File: src/rtl/atanh_sched_rom.sv
// atanh_sched_rom: sequenced atanh-constant generator for the hyperbolic CORDIC datapath.
// Constants are encoded into a ROM at elaboration; beats leave through a registered valid/ready port.
module atanh_sched_rom #(
   parameter int EXP_SIZE      = 8,
   parameter int MANTISSA_SIZE = 7,
   parameter int NEG_ITERS     = 6,
   parameter int POS_ITERS     = 13,
   parameter int REPEAT_EN     = 1
) (
   input  logic                              clk,
   input  logic                              rst_n,
   input  logic                              start,
   input  logic signed [7:0]                 start_index,
   input  logic signed [7:0]                 last_index,
   output logic                              busy,
   output logic                              err,
   output logic                              out_valid,
   input  logic                              out_ready,
   output logic signed [7:0]                 out_index,
   output logic [EXP_SIZE+MANTISSA_SIZE:0]   out_value,
   output logic                              out_repeat,
   output logic                              out_last
);

   localparam int W       = 1 + EXP_SIZE + MANTISSA_SIZE;
   localparam int DEPTH   = NEG_ITERS + POS_ITERS;
   localparam int BIAS    = (1 << (EXP_SIZE - 1)) - 1;
   localparam int EXP_MAX = (1 << EXP_SIZE) - 1;
   localparam logic signed [7:0] MIN_IDX = 8'(1 - NEG_ITERS);
   localparam logic signed [7:0] MAX_IDX = 8'(POS_ITERS);

   typedef enum logic [1:0] {IDLE = 2'd0, RUN = 2'd1, ERR = 2'd2} state_t;

   function automatic real atanh_of(input int k);
      real x;
      if (k <= 0) begin
         x = 1.0 - (2.0 ** $itor(k - 2));
      end else begin
         x = 2.0 ** $itor(-k);
      end
      return $atanh(x);
   endfunction

   // Positive real to sign|exp|mantissa, round-to-nearest-even, flush to +0 below min normal.
   function automatic logic [W-1:0] encode(input real x);
      real          m;
      real          scaled;
      real          rem;
      int           e;
      int           frac;
      int           be;
      logic [W-1:0] v;
      m = x;
      e = 0;
      v = {W{1'b0}};
      if (m > 0.0) begin
         for (int i = 0; (i < 400) && ((m >= 2.0) || (m < 1.0)); i++) begin
            if (m >= 2.0) begin
               m = m / 2.0;
               e = e + 1;
            end else begin
               m = m * 2.0;
               e = e - 1;
            end
         end
         scaled = (m - 1.0) * (2.0 ** $itor(MANTISSA_SIZE));
         frac   = $rtoi(scaled);
         rem    = scaled - $itor(frac);
         if ((rem > 0.5) || ((rem == 0.5) && (frac[0] == 1'b1))) begin
            frac = frac + 1;
         end
         if (frac == (1 << MANTISSA_SIZE)) begin
            frac = 0;
            e    = e + 1;
         end
         be = e + BIAS;
         if (be < 1) begin
            v = {W{1'b0}};
         end else if (be >= EXP_MAX) begin
            v = {1'b0, {EXP_SIZE{1'b1}}, {MANTISSA_SIZE{1'b0}}};
         end else begin
            v = {1'b0, be[EXP_SIZE-1:0], frac[MANTISSA_SIZE-1:0]};
         end
      end
      return v;
   endfunction

   function automatic logic is_repeat(input int k);
      int   r;
      logic hit;
      r   = 4;
      hit = 1'b0;
      for (int i = 0; (i < 32) && (r <= POS_ITERS); i++) begin
         hit = hit | (r == k);
         r   = 3 * r + 1;
      end
      return hit & (REPEAT_EN != 0);
   endfunction

   state_t               state_r, state_n_s;
   logic                 busy_r, err_r, valid_r, rep_r, last_r, need_rep_r;
   logic signed [7:0]    idx_r, lim_r;
   logic [W-1:0]         val_r;
   logic                 load_s, hs_s, range_ok_s;
   logic signed [7:0]    cand_idx_s, lim_s;
   logic                 cand_rep_s, cand_need_s, cand_last_s;
   logic [W-1:0]         cand_val_s;
   logic [W-1:0]         rom_val_s [DEPTH];
   logic                 rom_rep_s [DEPTH];
   logic signed [7:0]    rom_idx_s [DEPTH];

   for (genvar g = 0; g < DEPTH; g++) begin : g_rom
      localparam int                K   = g - (NEG_ITERS - 1);
      localparam logic [W-1:0]      VAL = encode(atanh_of(K));
      localparam logic              REP = is_repeat(K);
      localparam logic signed [7:0] KI  = 8'(K);
      assign rom_val_s[g] = VAL;
      assign rom_rep_s[g] = REP;
      assign rom_idx_s[g] = KI;
   end

   assign hs_s       = valid_r & out_ready;
   assign range_ok_s = (start_index <= last_index) && (start_index >= MIN_IDX) &&
                       (last_index <= MAX_IDX);

   // Next beat: first beat of a new range in IDLE, otherwise repeat copy or index+1.
   always_comb begin
      cand_idx_s = start_index;
      cand_rep_s = 1'b0;
      lim_s      = last_index;
      if (state_r == RUN) begin
         lim_s = lim_r;
         if (need_rep_r && !rep_r) begin
            cand_idx_s = idx_r;
            cand_rep_s = 1'b1;
         end else begin
            cand_idx_s = idx_r + 8'sd1;
            cand_rep_s = 1'b0;
         end
      end else begin
         lim_s      = last_index;
         cand_idx_s = start_index;
      end
   end

   // ROM read for the candidate index.
   always_comb begin
      cand_val_s  = {W{1'b0}};
      cand_need_s = 1'b0;
      for (int j = 0; j < DEPTH; j++) begin
         cand_val_s  = (rom_idx_s[j] == cand_idx_s) ? rom_val_s[j] : cand_val_s;
         cand_need_s = (rom_idx_s[j] == cand_idx_s) ? rom_rep_s[j] : cand_need_s;
      end
   end

   assign cand_last_s = (cand_idx_s == lim_s) && (cand_rep_s || !cand_need_s);

   // Next-state decode and beat-load strobe.
   always_comb begin
      state_n_s = state_r;
      load_s    = 1'b0;
      case (state_r)
         IDLE: begin
            if (start) begin
               if (range_ok_s) begin
                  state_n_s = RUN;
                  load_s    = 1'b1;
               end else begin
                  state_n_s = ERR;
               end
            end else begin
               state_n_s = IDLE;
            end
         end
         RUN: begin
            if (hs_s) begin
               if (last_r) begin
                  state_n_s = IDLE;
               end else begin
                  load_s = 1'b1;
               end
            end else begin
               state_n_s = RUN;
            end
         end
         ERR:     state_n_s = IDLE;
         default: state_n_s = IDLE;
      endcase
   end

   // State register.
   always_ff @(posedge clk) begin
      if (!rst_n) begin
         state_r <= IDLE;
      end else begin
         state_r <= state_n_s;
      end
   end

   // Registered status and output beat; held while stalled.
   always_ff @(posedge clk) begin
      if (!rst_n) begin
         busy_r     <= 1'b0;
         err_r      <= 1'b0;
         valid_r    <= 1'b0;
         idx_r      <= 8'sd0;
         val_r      <= {W{1'b0}};
         rep_r      <= 1'b0;
         last_r     <= 1'b0;
         need_rep_r <= 1'b0;
         lim_r      <= 8'sd0;
      end else begin
         busy_r <= (state_n_s != IDLE);
         err_r  <= (state_n_s == ERR);
         if (load_s) begin
            valid_r    <= 1'b1;
            idx_r      <= cand_idx_s;
            val_r      <= cand_val_s;
            rep_r      <= cand_rep_s;
            last_r     <= cand_last_s;
            need_rep_r <= cand_need_s;
            lim_r      <= lim_s;
         end else if (hs_s) begin
            valid_r <= 1'b0;
         end else begin
            valid_r <= valid_r;
         end
      end
   end

   assign busy       = busy_r;
   assign err        = err_r;
   assign out_valid  = valid_r;
   assign out_index  = idx_r;
   assign out_value  = val_r;
   assign out_repeat = rep_r;
   assign out_last   = last_r;

endmodule
File: config.mk
export PLATFORM = ihp-sg13g2
export DESIGN_NAME = atanh_sched_rom
export DESIGN_NICKNAME = d
export VERILOG_FILES = /design/src/rtl/atanh_sched_rom.sv
export SDC_FILE = /design/constraint.sdc
export NUM_CORES = 1
export LEC_CHECK = 0
export BUFFER_PORTS_ARGS = -buffer_cell sg13g2_buf_4
export CORE_ASPECT_RATIO = 0.6
export CORE_MARGIN = 17
export CORE_UTILIZATION = 61
export CTS_CLUSTER_SIZE = 6
export DETAILED_ROUTE_END_ITERATION = 7
export PLACE_DENSITY = 0.87
export SYNTH_ARGS = -nofsm -noshare
export SYNTH_HDL_FRONTEND = slang
export SYNTH_SLANG_ARGS = --single-unit
File: constraint.sdc
create_clock -name clk -period 3.8 [get_ports clk]
set_clock_uncertainty 0.15 [all_clocks]
set_input_delay 0.19 -clock clk [delete_from_list [all_inputs] [get_ports clk]]
set_output_delay 0.19 -clock clk [all_outputs]
set_load 0.01 [all_outputs]
==> metrics.txt, run 1 <==
post-synthesis xor/xnor area fraction 5.83%; Ant. Diodes 0; # Taps 0; mux share of post-synthesis cell area 0.405%; final setup vio count 0; post-synthesis simple-gate area fraction between 30% and 40%; Netlist cell types 27; Global Route Usage Sum approximately 10%; number of synthesized register bits 36; Max Cap Viol 0; Req. time, crit path approximately 3800 ps; internal power about 660 uW; sequential power share 65.0%; Worst-Skew Late Latency about 230 ps; Slew headroom roughly 82%; H-tree levels 3; DRT Wirelength approximately 10 mm; Final Hold Vio Count 0; min cycle time layout ~2100 ps; worst-path fanout max 8; Mean Syn Cell Area 13.3 um2; Gates resized, CTS repair 0; Lkg Pwr 123 nW; synthesis-to-layout area growth 25.3%; Setup TNS 0 ps; Syn. warnings 1; Slew @ Worst Pin around 440 ps; PortBufs between 40 and 50; worst vdd ir around 0.0018 V; Metal2 Use GR around 26%; GR Overflow Total 0; site row count 17; combinational family with the most area after synthesis simple AND/OR/NAND/NOR gates; worst hold slack between 10 and 15 ps; synthesized instance count about 340; Tcrit/Tclk final between 50% and 60%; DR WL/cell between 20 and 25 um; Setup crit start kind input pin; clock buffer depth 2; slowest stage delay, CP between 300 and 400 ps; Top Usage Layer GRT Metal2; NetSw around 160 uW; die area between 0.01 and 0.015 mm2; Worst Path Arrival between 2000 and 2500 ps; commonest cells after routing, fill and taps aside 56 x buf_4, 52 x nand2_1, 38 x o21ai_1; Die Width 145 um; via count around 2.7k; number of global-route vias before repair 2709; initial core utilization a little over three fifths; # IOs 49; Final Max Slew Viols 0; TritonCTS Sinks 36; RD Place Congestion just over 0.5; initial detailed-routing violation count about 340; fin nets around 460; outcome complete, no violations; post-synthesis sequential area ratio 39.3%; switch share 19.3%; synthesized cell area approximately 0.0045 mm2; setup bufs post-CTS 0; Critical-path top delay cell dlygate4sd3_1; Metal4 usage 0.276%; Worst setup EP type flop; total CTS buffers 9; cell chain of the critical path dlygate4sd3_1 -> buf_4 -> nand2_1 -> a221oi_1 -> nand4_1 -> o21ai_1 -> buf_1 -> buf_1 -> or2_1 -> o21ai_1 -> nor2_1; vias per cell 6.16; commonest non-fill, non-tap cell in the layout buf_4; clock share of power 22.2%; TritonCTS clock tree done; max-fanout violation count 0; drt drc 0; antenna violations before repair 0; Initial DRT Pass Iterations 5; maximum clock rate about 470 MHz; power density cells approximately 150 mW/mm2; RSZ-0062 raised after global routing false; first-pass GRT wire length roughly 17 mm; largest net degree at the start of global routing 9; post-synthesis compound-gate area fraction between 10% and 20%; Metal3 Use GR 16.9%; Post-CTS Hold Buffers 4; placed wire-length estimate between 8 and 9 mm; Antenna Nets Post-Route 0; Crit Path Class input pin to flop; Hold WC Path Type input pin to flop; Comb pwr share 12.7%; chip height around 100 um; share of cells above drive strength 1 13.0%; Clock Root Buffer buf_4; Core ar. 0.00709 mm2; Worst-path clk slew approximately 40 ps
-- through the flow --
step,instance area [um2],utilization (%),instances,power (mW),setup WS [ps]
detailed placement,5400,76.1,421,0.635,1630
floorplan,4740,-,373,0.593,2040
CTS,5620,79.2,438,0.815,1740
global route,5620,79.2,438,0.845,1530
global placement,5400,76.1,421,0.631,1750
finish,5620,79.2,438,0.816,1670
-- cells in the mapped netlist, drive strengths merged --
library cell | count | area (um2)
nand2b | 12 | 114
o21ai | 38 | 345
tielo | 1 | 7.26
a22oi | 5 | 54.2
xor2 | 6 | 87.1
buf | 20 | 171
a21o | 2 | 25.4
dfrbpq | 36 | 1760
a21oi | 30 | 272
and2 | 3 | 27.2
nor3 | 20 | 181
nor2b | 11 | 99.8
nand3 | 25 | 227
nor4 | 6 | 65.3
nand3b | 1 | 12.7
nand2 | 52 | 377
inv | 12 | 65.3
a221oi | 5 | 72.6
mux2 | 1 | 18.1
tiehi | 1 | 7.26
nand4 | 6 | 65.3
or2 | 6 | 54.4
xnor2 | 12 | 174
nor2 | 27 | 196
-- state kept, by name, summed over array words and instances, names as in the netlist --
signal,cells
busy,1
err,1
lim_r,8
need_rep_r,1
out_index,8
out_last,1
out_repeat,1
out_valid,1
out_value,13
state_r,1
-- layer usage --
layer	up-vias	wire, um
Metal5	-	29
Metal4	4	497
Metal3	114	5020
Metal2	1229	4870
Metal1	1349	-
-- worst max-delay path: cells and delay by family --
kind | cells | cell delay [ps]
AOI/OAI and AO/OA | 3 | 560
and+or+nand+nor | 4 | 460
buffers and inverters | 4 | 880
-- area by class of cell --
class / count / area [um2]
flip-flops and latches: 36 / 1760
multi-input cells: 268 / 2470
fillers: 341 / 1480
tie cells: 37 / 269
repair buffers: 72 / 900
clock inverters: 4 / 21.8
clock buffers: 9 / 131
inverters: 12 / 65.3
-- cell families after synthesis --
| kind of cell | after synthesis |
|---|---|
| AOI/OAI and AO/OA | 80 |
| buffers and inverters | 32 |
| other | 2 |
| xor gates and xnor gates | 18 |
| muxes | 1 |
| and+or+nand+nor | 169 |
| DFF | 36 |
-- path summary, 6_finish.rpt --
path	start	endpoint	slack (ps)	cells past startpoint
min reg2reg	out_value[1]	out_value[1]	160	2
min	last_index[3]	lim_r[3]	10	3
max reg2reg	out_index[1]	out_value[9]	1690	8
max	start	out_value[7]	1670	11
-- power groups by stage --
stage	Combinational (mW)	Clock [mW]	Sequential, mW
2_1_floorplan	0.0563	0	0.537
3_3_place_gp	0.0945	0	0.537
3_5_place_dp	0.0979	0	0.537
4_1_cts	0.101	0.183	0.531
5_1_grt	0.114	0.200	0.531
6_report	0.104	0.181	0.531
(Power assumes the default switching activity.)
==> run 2: changes to the inputs <==
--- a/config.mk
+++ b/config.mk
@@ -8,10 +8,10 @@
 export BUFFER_PORTS_ARGS = -buffer_cell sg13g2_buf_4
 export CORE_ASPECT_RATIO = 0.6
 export CORE_MARGIN = 17
-export CORE_UTILIZATION = 61
+export CORE_UTILIZATION = 57
 export CTS_CLUSTER_SIZE = 6
 export DETAILED_ROUTE_END_ITERATION = 7
-export PLACE_DENSITY = 0.87
+export PLACE_DENSITY = 0.82
 export SYNTH_ARGS = -nofsm -noshare
 export SYNTH_HDL_FRONTEND = slang
 export SYNTH_SLANG_ARGS = --single-unit
==> constraint.sdc (replaced) <==
create_clock -name clk -period 2.1 [get_ports clk]
set_clock_uncertainty 0.15 [all_clocks]
set_input_delay 0.105 -clock clk [delete_from_list [all_inputs] [get_ports clk]]
set_output_delay 0.105 -clock clk [all_outputs]
set_load 0.01 [all_outputs]
==> run 2 against run 1 <==
  * Global-route usage down 0.38 points
  * Cell count up 3.0%
  * Critical path depth down 3
  * Power up 81%
  * Sequential share of layout area is 0.91 points lower
  * Register-to-register slack worse by 1500 ps
  * Non-clock buffer count is 13 higher
  * Utilization hardly changed
  * Combinational power grew 88%
  * Flip-flop and latch count unchanged
==> metrics.txt, run 2 (synthesis gave the netlist of run 1 again) <==
Critical Path Most Common Cell nand3_1; setup bufs post-CTS 0; placed wire-length estimate between 8 and 9 mm; Comb pwr share between 10% and 20%; Ant. Diodes 0; placed cell area between 0.005 and 0.006 mm2; Layout fillers a little under 300; switch share a little under a fifth; slowest stage delay, CP around 270 ps; Clock Root Buffer buf_4; Antenna Nets Post-Route 0; DR WL/cell ~24 um; Place WS between 60 and 70 ps; total CTS buffers 9; # Taps 0; cell chain of the critical path nand3_1 -> nor4_2 -> xor2_1 -> a221oi_1 -> buf_1 -> nor2b_1 -> nand3_1 -> a21oi_1; initial core utilization 61.3%; Worst Path Arrival around 1900 ps; antenna violations before repair 0; GR Overflow Total 0; maximum clock rate between 500 and 600 MHz; vias per cell 5.92; DRT Wirelength between 10 and 15 mm; Final Hold Vio Count 0; Setup WS post-layout between 150 and 200 ps; PortBufs between 40 and 50; via count 2668; Final Max Slew Viols 0; share of cells above drive strength 1 around 14%; Setup crit start kind flop; placed cells 429; initial detailed-routing violation count 222; chip height about 100 um; # IOs 49; fin nets between 400 and 500; Slew headroom a little over four fifths; Critical-path top delay cell dfrbpq_1; Hold WC Path Type input pin to flop; drt drc 0; Req. time, crit path just over 2000 ps; RSZ-0062 raised after global routing false; Setup TNS 0 ps; Tcrit/Tclk final between 90% and 100%; post-route cell area just under 0.006 mm2; Lkg Pwr between 100 and 150 nW; site row count 17; Slew @ Worst Pin 397 ps; worst-path fanout max 8; H-tree levels 3; Buf+Inv Stages, Crit Path 1; Layout Utilization 79.2%; sequential power share between 60 and 70%; Crit Path Class flop to flop; Largest register FFs 13; Worst-Skew Late Latency 230 ps; FF/Latch Area between 0.0015 and 0.002 mm2; CP top delay family simple AND/OR/NAND/NOR gates; worst vdd ir roughly 0.0019 V; Final Non-Filler Cells 451; commonest non-fill, non-tap cell in the layout buf_4; clock buffer depth 2; NetSw 278 uW; Core ar. about 0.0073 mm2; Global Route Usage Sum approximately a tenth; first-pass GRT wire length 17.2 mm; largest net degree at the start of global routing 9; Worst setup EP type flop; commonest cells after routing, fill and taps aside 57 x buf_4, 51 x nand2_1, 38 x o21ai_1; synthesis-to-layout area growth 29.1%; outcome complete, no violations; Worst-path clk slew roughly 40 ps; RD Place Congestion slightly below 0.5; number of global-route vias before repair roughly 2.8k; max-fanout violation count 0; die area between 0.015 and 0.02 mm2; final setup vio count 0; Max Cap Viol 0; min cycle time layout roughly 1900 ps; Die Width ~150 um; TritonCTS Sinks 36; clock share of power a little over a fifth; Initial DRT Pass Iterations 4; TritonCTS clock tree done; internal power 1.20 mW; power density cells roughly 260 mW/mm2; multi-input gate area in the final layout 0.00249 mm2
## run 2: cell count changes in the layout (fill, tap and decap cells not counted)
| cell | delta |
|---|---|
| buf_1 | +5 |
| nand2_1 | -1 |
| nor2b_2 | +1 |
| buf_4 | +1 |
| nor2b_1 | -1 |
| nand2_2 | +1 |
| dlygate4sd3_1 | +5 |
| nor4_1 | -1 |
| buf_2 | +2 |
| nor4_2 | +1 |
## run 2: layout make-up
class                           count  share of cell area, %
Clock buffer                        9                   2.26
Timing Repair Buffer               85                   18.2
Multi-Input combinational cell    268                   43.0
Clock inverter                      4                  0.376
Sequential cell                    36                   30.5
Inverter                           12                   1.13
Tie cell                           37                   4.64
## run 2: worst paths after layout
path	from	to	slack, ps	cells after the start
hold reg to reg	lim_r[5]	lim_r[5]	170	2
setup reg to reg	out_index[3]	need_rep_r	200	8
hold / removal	start_index[6]	out_index[6]	40	5
setup / recovery	out_index[3]	need_rep_r	200	8
## run 2: routing by layer
metal	wire, um	up-vias	GRT usage [%]	part of all wire, %
Metal5	4	-	0	0.037
Metal4	470	2	0.0299	4.4
Metal3	5340	101	17.7	50
Metal2	4890	1189	22.6	46
Metal1	-	1376	-	-
## run 2: power by group through the flow
stage          clock [mW]  combinational (mW)  sequential, mW
2_1_floorplan           0               0.102           0.971
3_3_place_gp            0               0.175           0.971
3_5_place_dp            0               0.177           0.972
4_1_cts             0.328               0.190           0.961
5_1_grt             0.359               0.214           0.962
6_report            0.321               0.195           0.961
## run 2: worst reg2reg max path, stage by stage (launching register included)
cell	delay [ps]
dfrbpq_1	270
nand3_1	170
nor4_2	200
xor2_1	150
a221oi_1	250
buf_1	210
nor2b_1	160
nand3_1	130
a21oi_1	100
## run 2: through the flow
step	power [mW]	hold slack (ps)
2_1_floorplan	1.07	40.0
3_3_place_gp	1.15	117
3_5_place_dp	1.15	118
4_1_cts	1.48	26.2
5_1_grt	1.53	46.0
6_report	1.48	38.6
## run 2: what timing repair did
action | 4_1_cts | 5_1_grt
hold buffers | 9 | 0
endpoints found under the setup margin | 0 | 14
endpoints found under the hold margin | 11 | 0
resized for setup | 0 | 3
==> run 3: changes to the inputs <==
--- a/config.mk
+++ b/config.mk
@@ -6,12 +6,14 @@
 export NUM_CORES = 1
 export LEC_CHECK = 0
 export BUFFER_PORTS_ARGS = -buffer_cell sg13g2_buf_4
+export CELL_PAD_IN_SITES_DETAIL_PLACEMENT = 0
+export CELL_PAD_IN_SITES_GLOBAL_PLACEMENT = 2
 export CORE_ASPECT_RATIO = 0.6
 export CORE_MARGIN = 17
-export CORE_UTILIZATION = 57
+export CORE_UTILIZATION = 35
 export CTS_CLUSTER_SIZE = 6
 export DETAILED_ROUTE_END_ITERATION = 7
-export PLACE_DENSITY = 0.82
+export PLACE_DENSITY_LB_ADDON = 0.1
 export SYNTH_ARGS = -nofsm -noshare
 export SYNTH_HDL_FRONTEND = slang
 export SYNTH_SLANG_ARGS = --single-unit
==> run 3 against run 2 <==
  * Power rose by 15%
  * Via count shrank 3.3%
  * Flip-flop and latch count is the same
  * Maximum frequency rose by 0.20%
  * Die area grew 44%
  * Worst hold slack worse by 10 ps
  * Combinational power hardly changed
  * Critical path depth up 1
  * Register-to-register slack is essentially flat
  * Sequential share of layout area decreased by 0.47 points
  * Count of clock-buffer cells in the layout unchanged
  * Highest routed layer is now Metal4
==> metrics.txt, run 3 (synthesis gave the netlist of run 1 again) <==
Die Width roughly 180 um; # IOs between 40 and 50; TritonCTS clock tree done; power density cells slightly below 300 mW/mm2; Layout fillers approximately 750; max-fanout violation count 0; initial detailed-routing violation count 114; placed cell area 0.00552 mm2; CP top delay family simple AND/OR/NAND/NOR gates; Largest register FFs 13; Worst setup EP type flop; site row count 22; wl on Metal2 around 5.2 mm; largest net degree at the start of global routing 9; Antenna Nets Post-Route 0; clock buffer depth 2; share of cells above drive strength 1 between 10 and 15%; Metal3 Wirelength roughly 6.1 mm; worst hold slack ~28 ps; worst vdd ir 0.00363 V; first-pass GRT wire length approximately 18 mm; final setup vio count 0; Lkg Pwr slightly above 400 nW; RD Place Congestion between 0.4 and 0.5; chip height around 120 um; outcome complete, no violations; via count 2581; H-tree levels 3; DRT Wirelength between 10 and 15 mm; antenna violations before repair 0; Buf+Inv Stages, Crit Path 1; Setup crit start kind flop; Hold WC Path Type input pin to flop; Final Max Slew Viols 0; Critical-path top delay cell nor4_2; initial core utilization 37.1%; Max Cap Viol 0; # Taps 0; worst-path fanout max 8; Ant. Diodes 0; DR WL Metal4 roughly 120 um; Worst-Skew Late Latency 170 ps; slowest stage delay, CP approximately 260 ps; synthesis-to-layout area growth 31.1%; Worst Path Arrival about 1800 ps; Critical Path Most Common Cell nand3_1; maximum clock rate around 530 MHz; drt drc 0; vias per cell about 5.7; Clock Root Buffer buf_8; number of global-route vias before repair approximately 2.8k; Global Route Usage Sum about 7.3%; min cycle time layout roughly 1900 ps; Core ar. ~0.012 mm2; GR Overflow Total 0; DR WL/cell around 25 um; placed wire-length estimate between 9 and 10 mm; cell chain of the critical path nand3_1 -> nor4_2 -> xor2_1 -> a221oi_1 -> buf_1 -> nand3_1 -> o21ai_1 -> nand3_1 -> a21oi_1; Slew @ Worst Pin 366 ps; die area 0.0219 mm2; Final Hold Vio Count 0; total power around 1.7 mW; post-route cell area about 0.0059 mm2; setup bufs post-CTS 0; Tcrit/Tclk final around nine tenths; RSZ-0062 raised after global routing false; Req. time, crit path about 2000 ps; TritonCTS Sinks 36; Worst-path clk slew around 30 ps; Crit Path Class flop to flop; Initial DRT Pass Iterations 4; fin nets approximately 470; Setup TNS 0 ps; PortBufs 47; total CTS buffers 9; Slew headroom between 80% and 90%; reg2reg setup slack about 200 ps; commonest non-fill, non-tap cell in the layout nand2_1; commonest cells after routing, fill and taps aside 52 x nand2_1, 48 x buf_4, 38 x o21ai_1
## run 3: cell types whose count changed in the layout (fill, tap and decap cells not counted)
cell	previous run	this run
buf_2	2	3
buf_4	57	48
nand2_1	51	52
nand2_2	1	0
dlygate4sd3_1	9	7
buf_8	0	9
buf_1	26	31
## run 3: metrics by stage
| step | utilization [%] | instances | setup slack (ps) |
|---|---|---|---|
| 2_1_floorplan | - | 373 | 337 |
| 3_3_place_gp | 45.6 | 435 | 163 |
| 3_5_place_dp | 45.6 | 435 | 39.3 |
| 4_1_cts | 48.5 | 455 | 22.8 |
| 5_1_grt | 48.6 | 455 | 25.1 |
| 6_report | 48.6 | 455 | 200 |
## run 3: what timing repair did
action                                  4_1_cts  5_1_grt
gates resized for setup                       0        2
hold buffers                                  7        0
endpoints found under the hold margin        10        0
endpoints found under the setup margin        0       14
## run 3: worst register-to-register path, stage delays in order (launching register included)
cell	delay [ps]
dfrbpq_1	250
nand3_1	150
nor4_2	260
xor2_1	170
a221oi_1	240
buf_1	200
nand3_1	110
o21ai_1	50
nand3_1	100
a21oi_1	90
## run 3: power by group
part	total, mW	internal [mW]	switching, mW
clock	0.536	0.320	0.215
combinational	0.196	0.0864	0.109
sequential	0.962	0.953	0.00960
## run 3: worst paths after layout
| check | endpoint | from | cells after the start |
|---|---|---|---|
| worst max register to register | out_value[1] | out_index[2] | 9 |
| worst max-delay path | out_value[1] | out_index[2] | 9 |
| worst min-delay path | out_valid | out_ready | 4 |
| worst min register to register | out_value[2] | out_value[2] | 2 |
## run 3: routing by layer
metal | global-route usage (%) | part of all wire, %
Metal5 | 0 | 0
Metal4 | 0 | 1.1
Metal3 | 14.0 | 53
Metal2 | 15.5 | 45
## run 3: area by class of cell
cell class              instances  area [um2]  share of cell area [%]
clock buffers                   9         212                    3.61
clock inverters                 4        21.8                   0.370
inverters                      12        65.3                    1.11
multi-input cells             268        2480                    42.3
flip-flops and latches         36        1760                    30.0
tie cells                      37         269                    4.57
repair buffers                 89        1060                    18.1
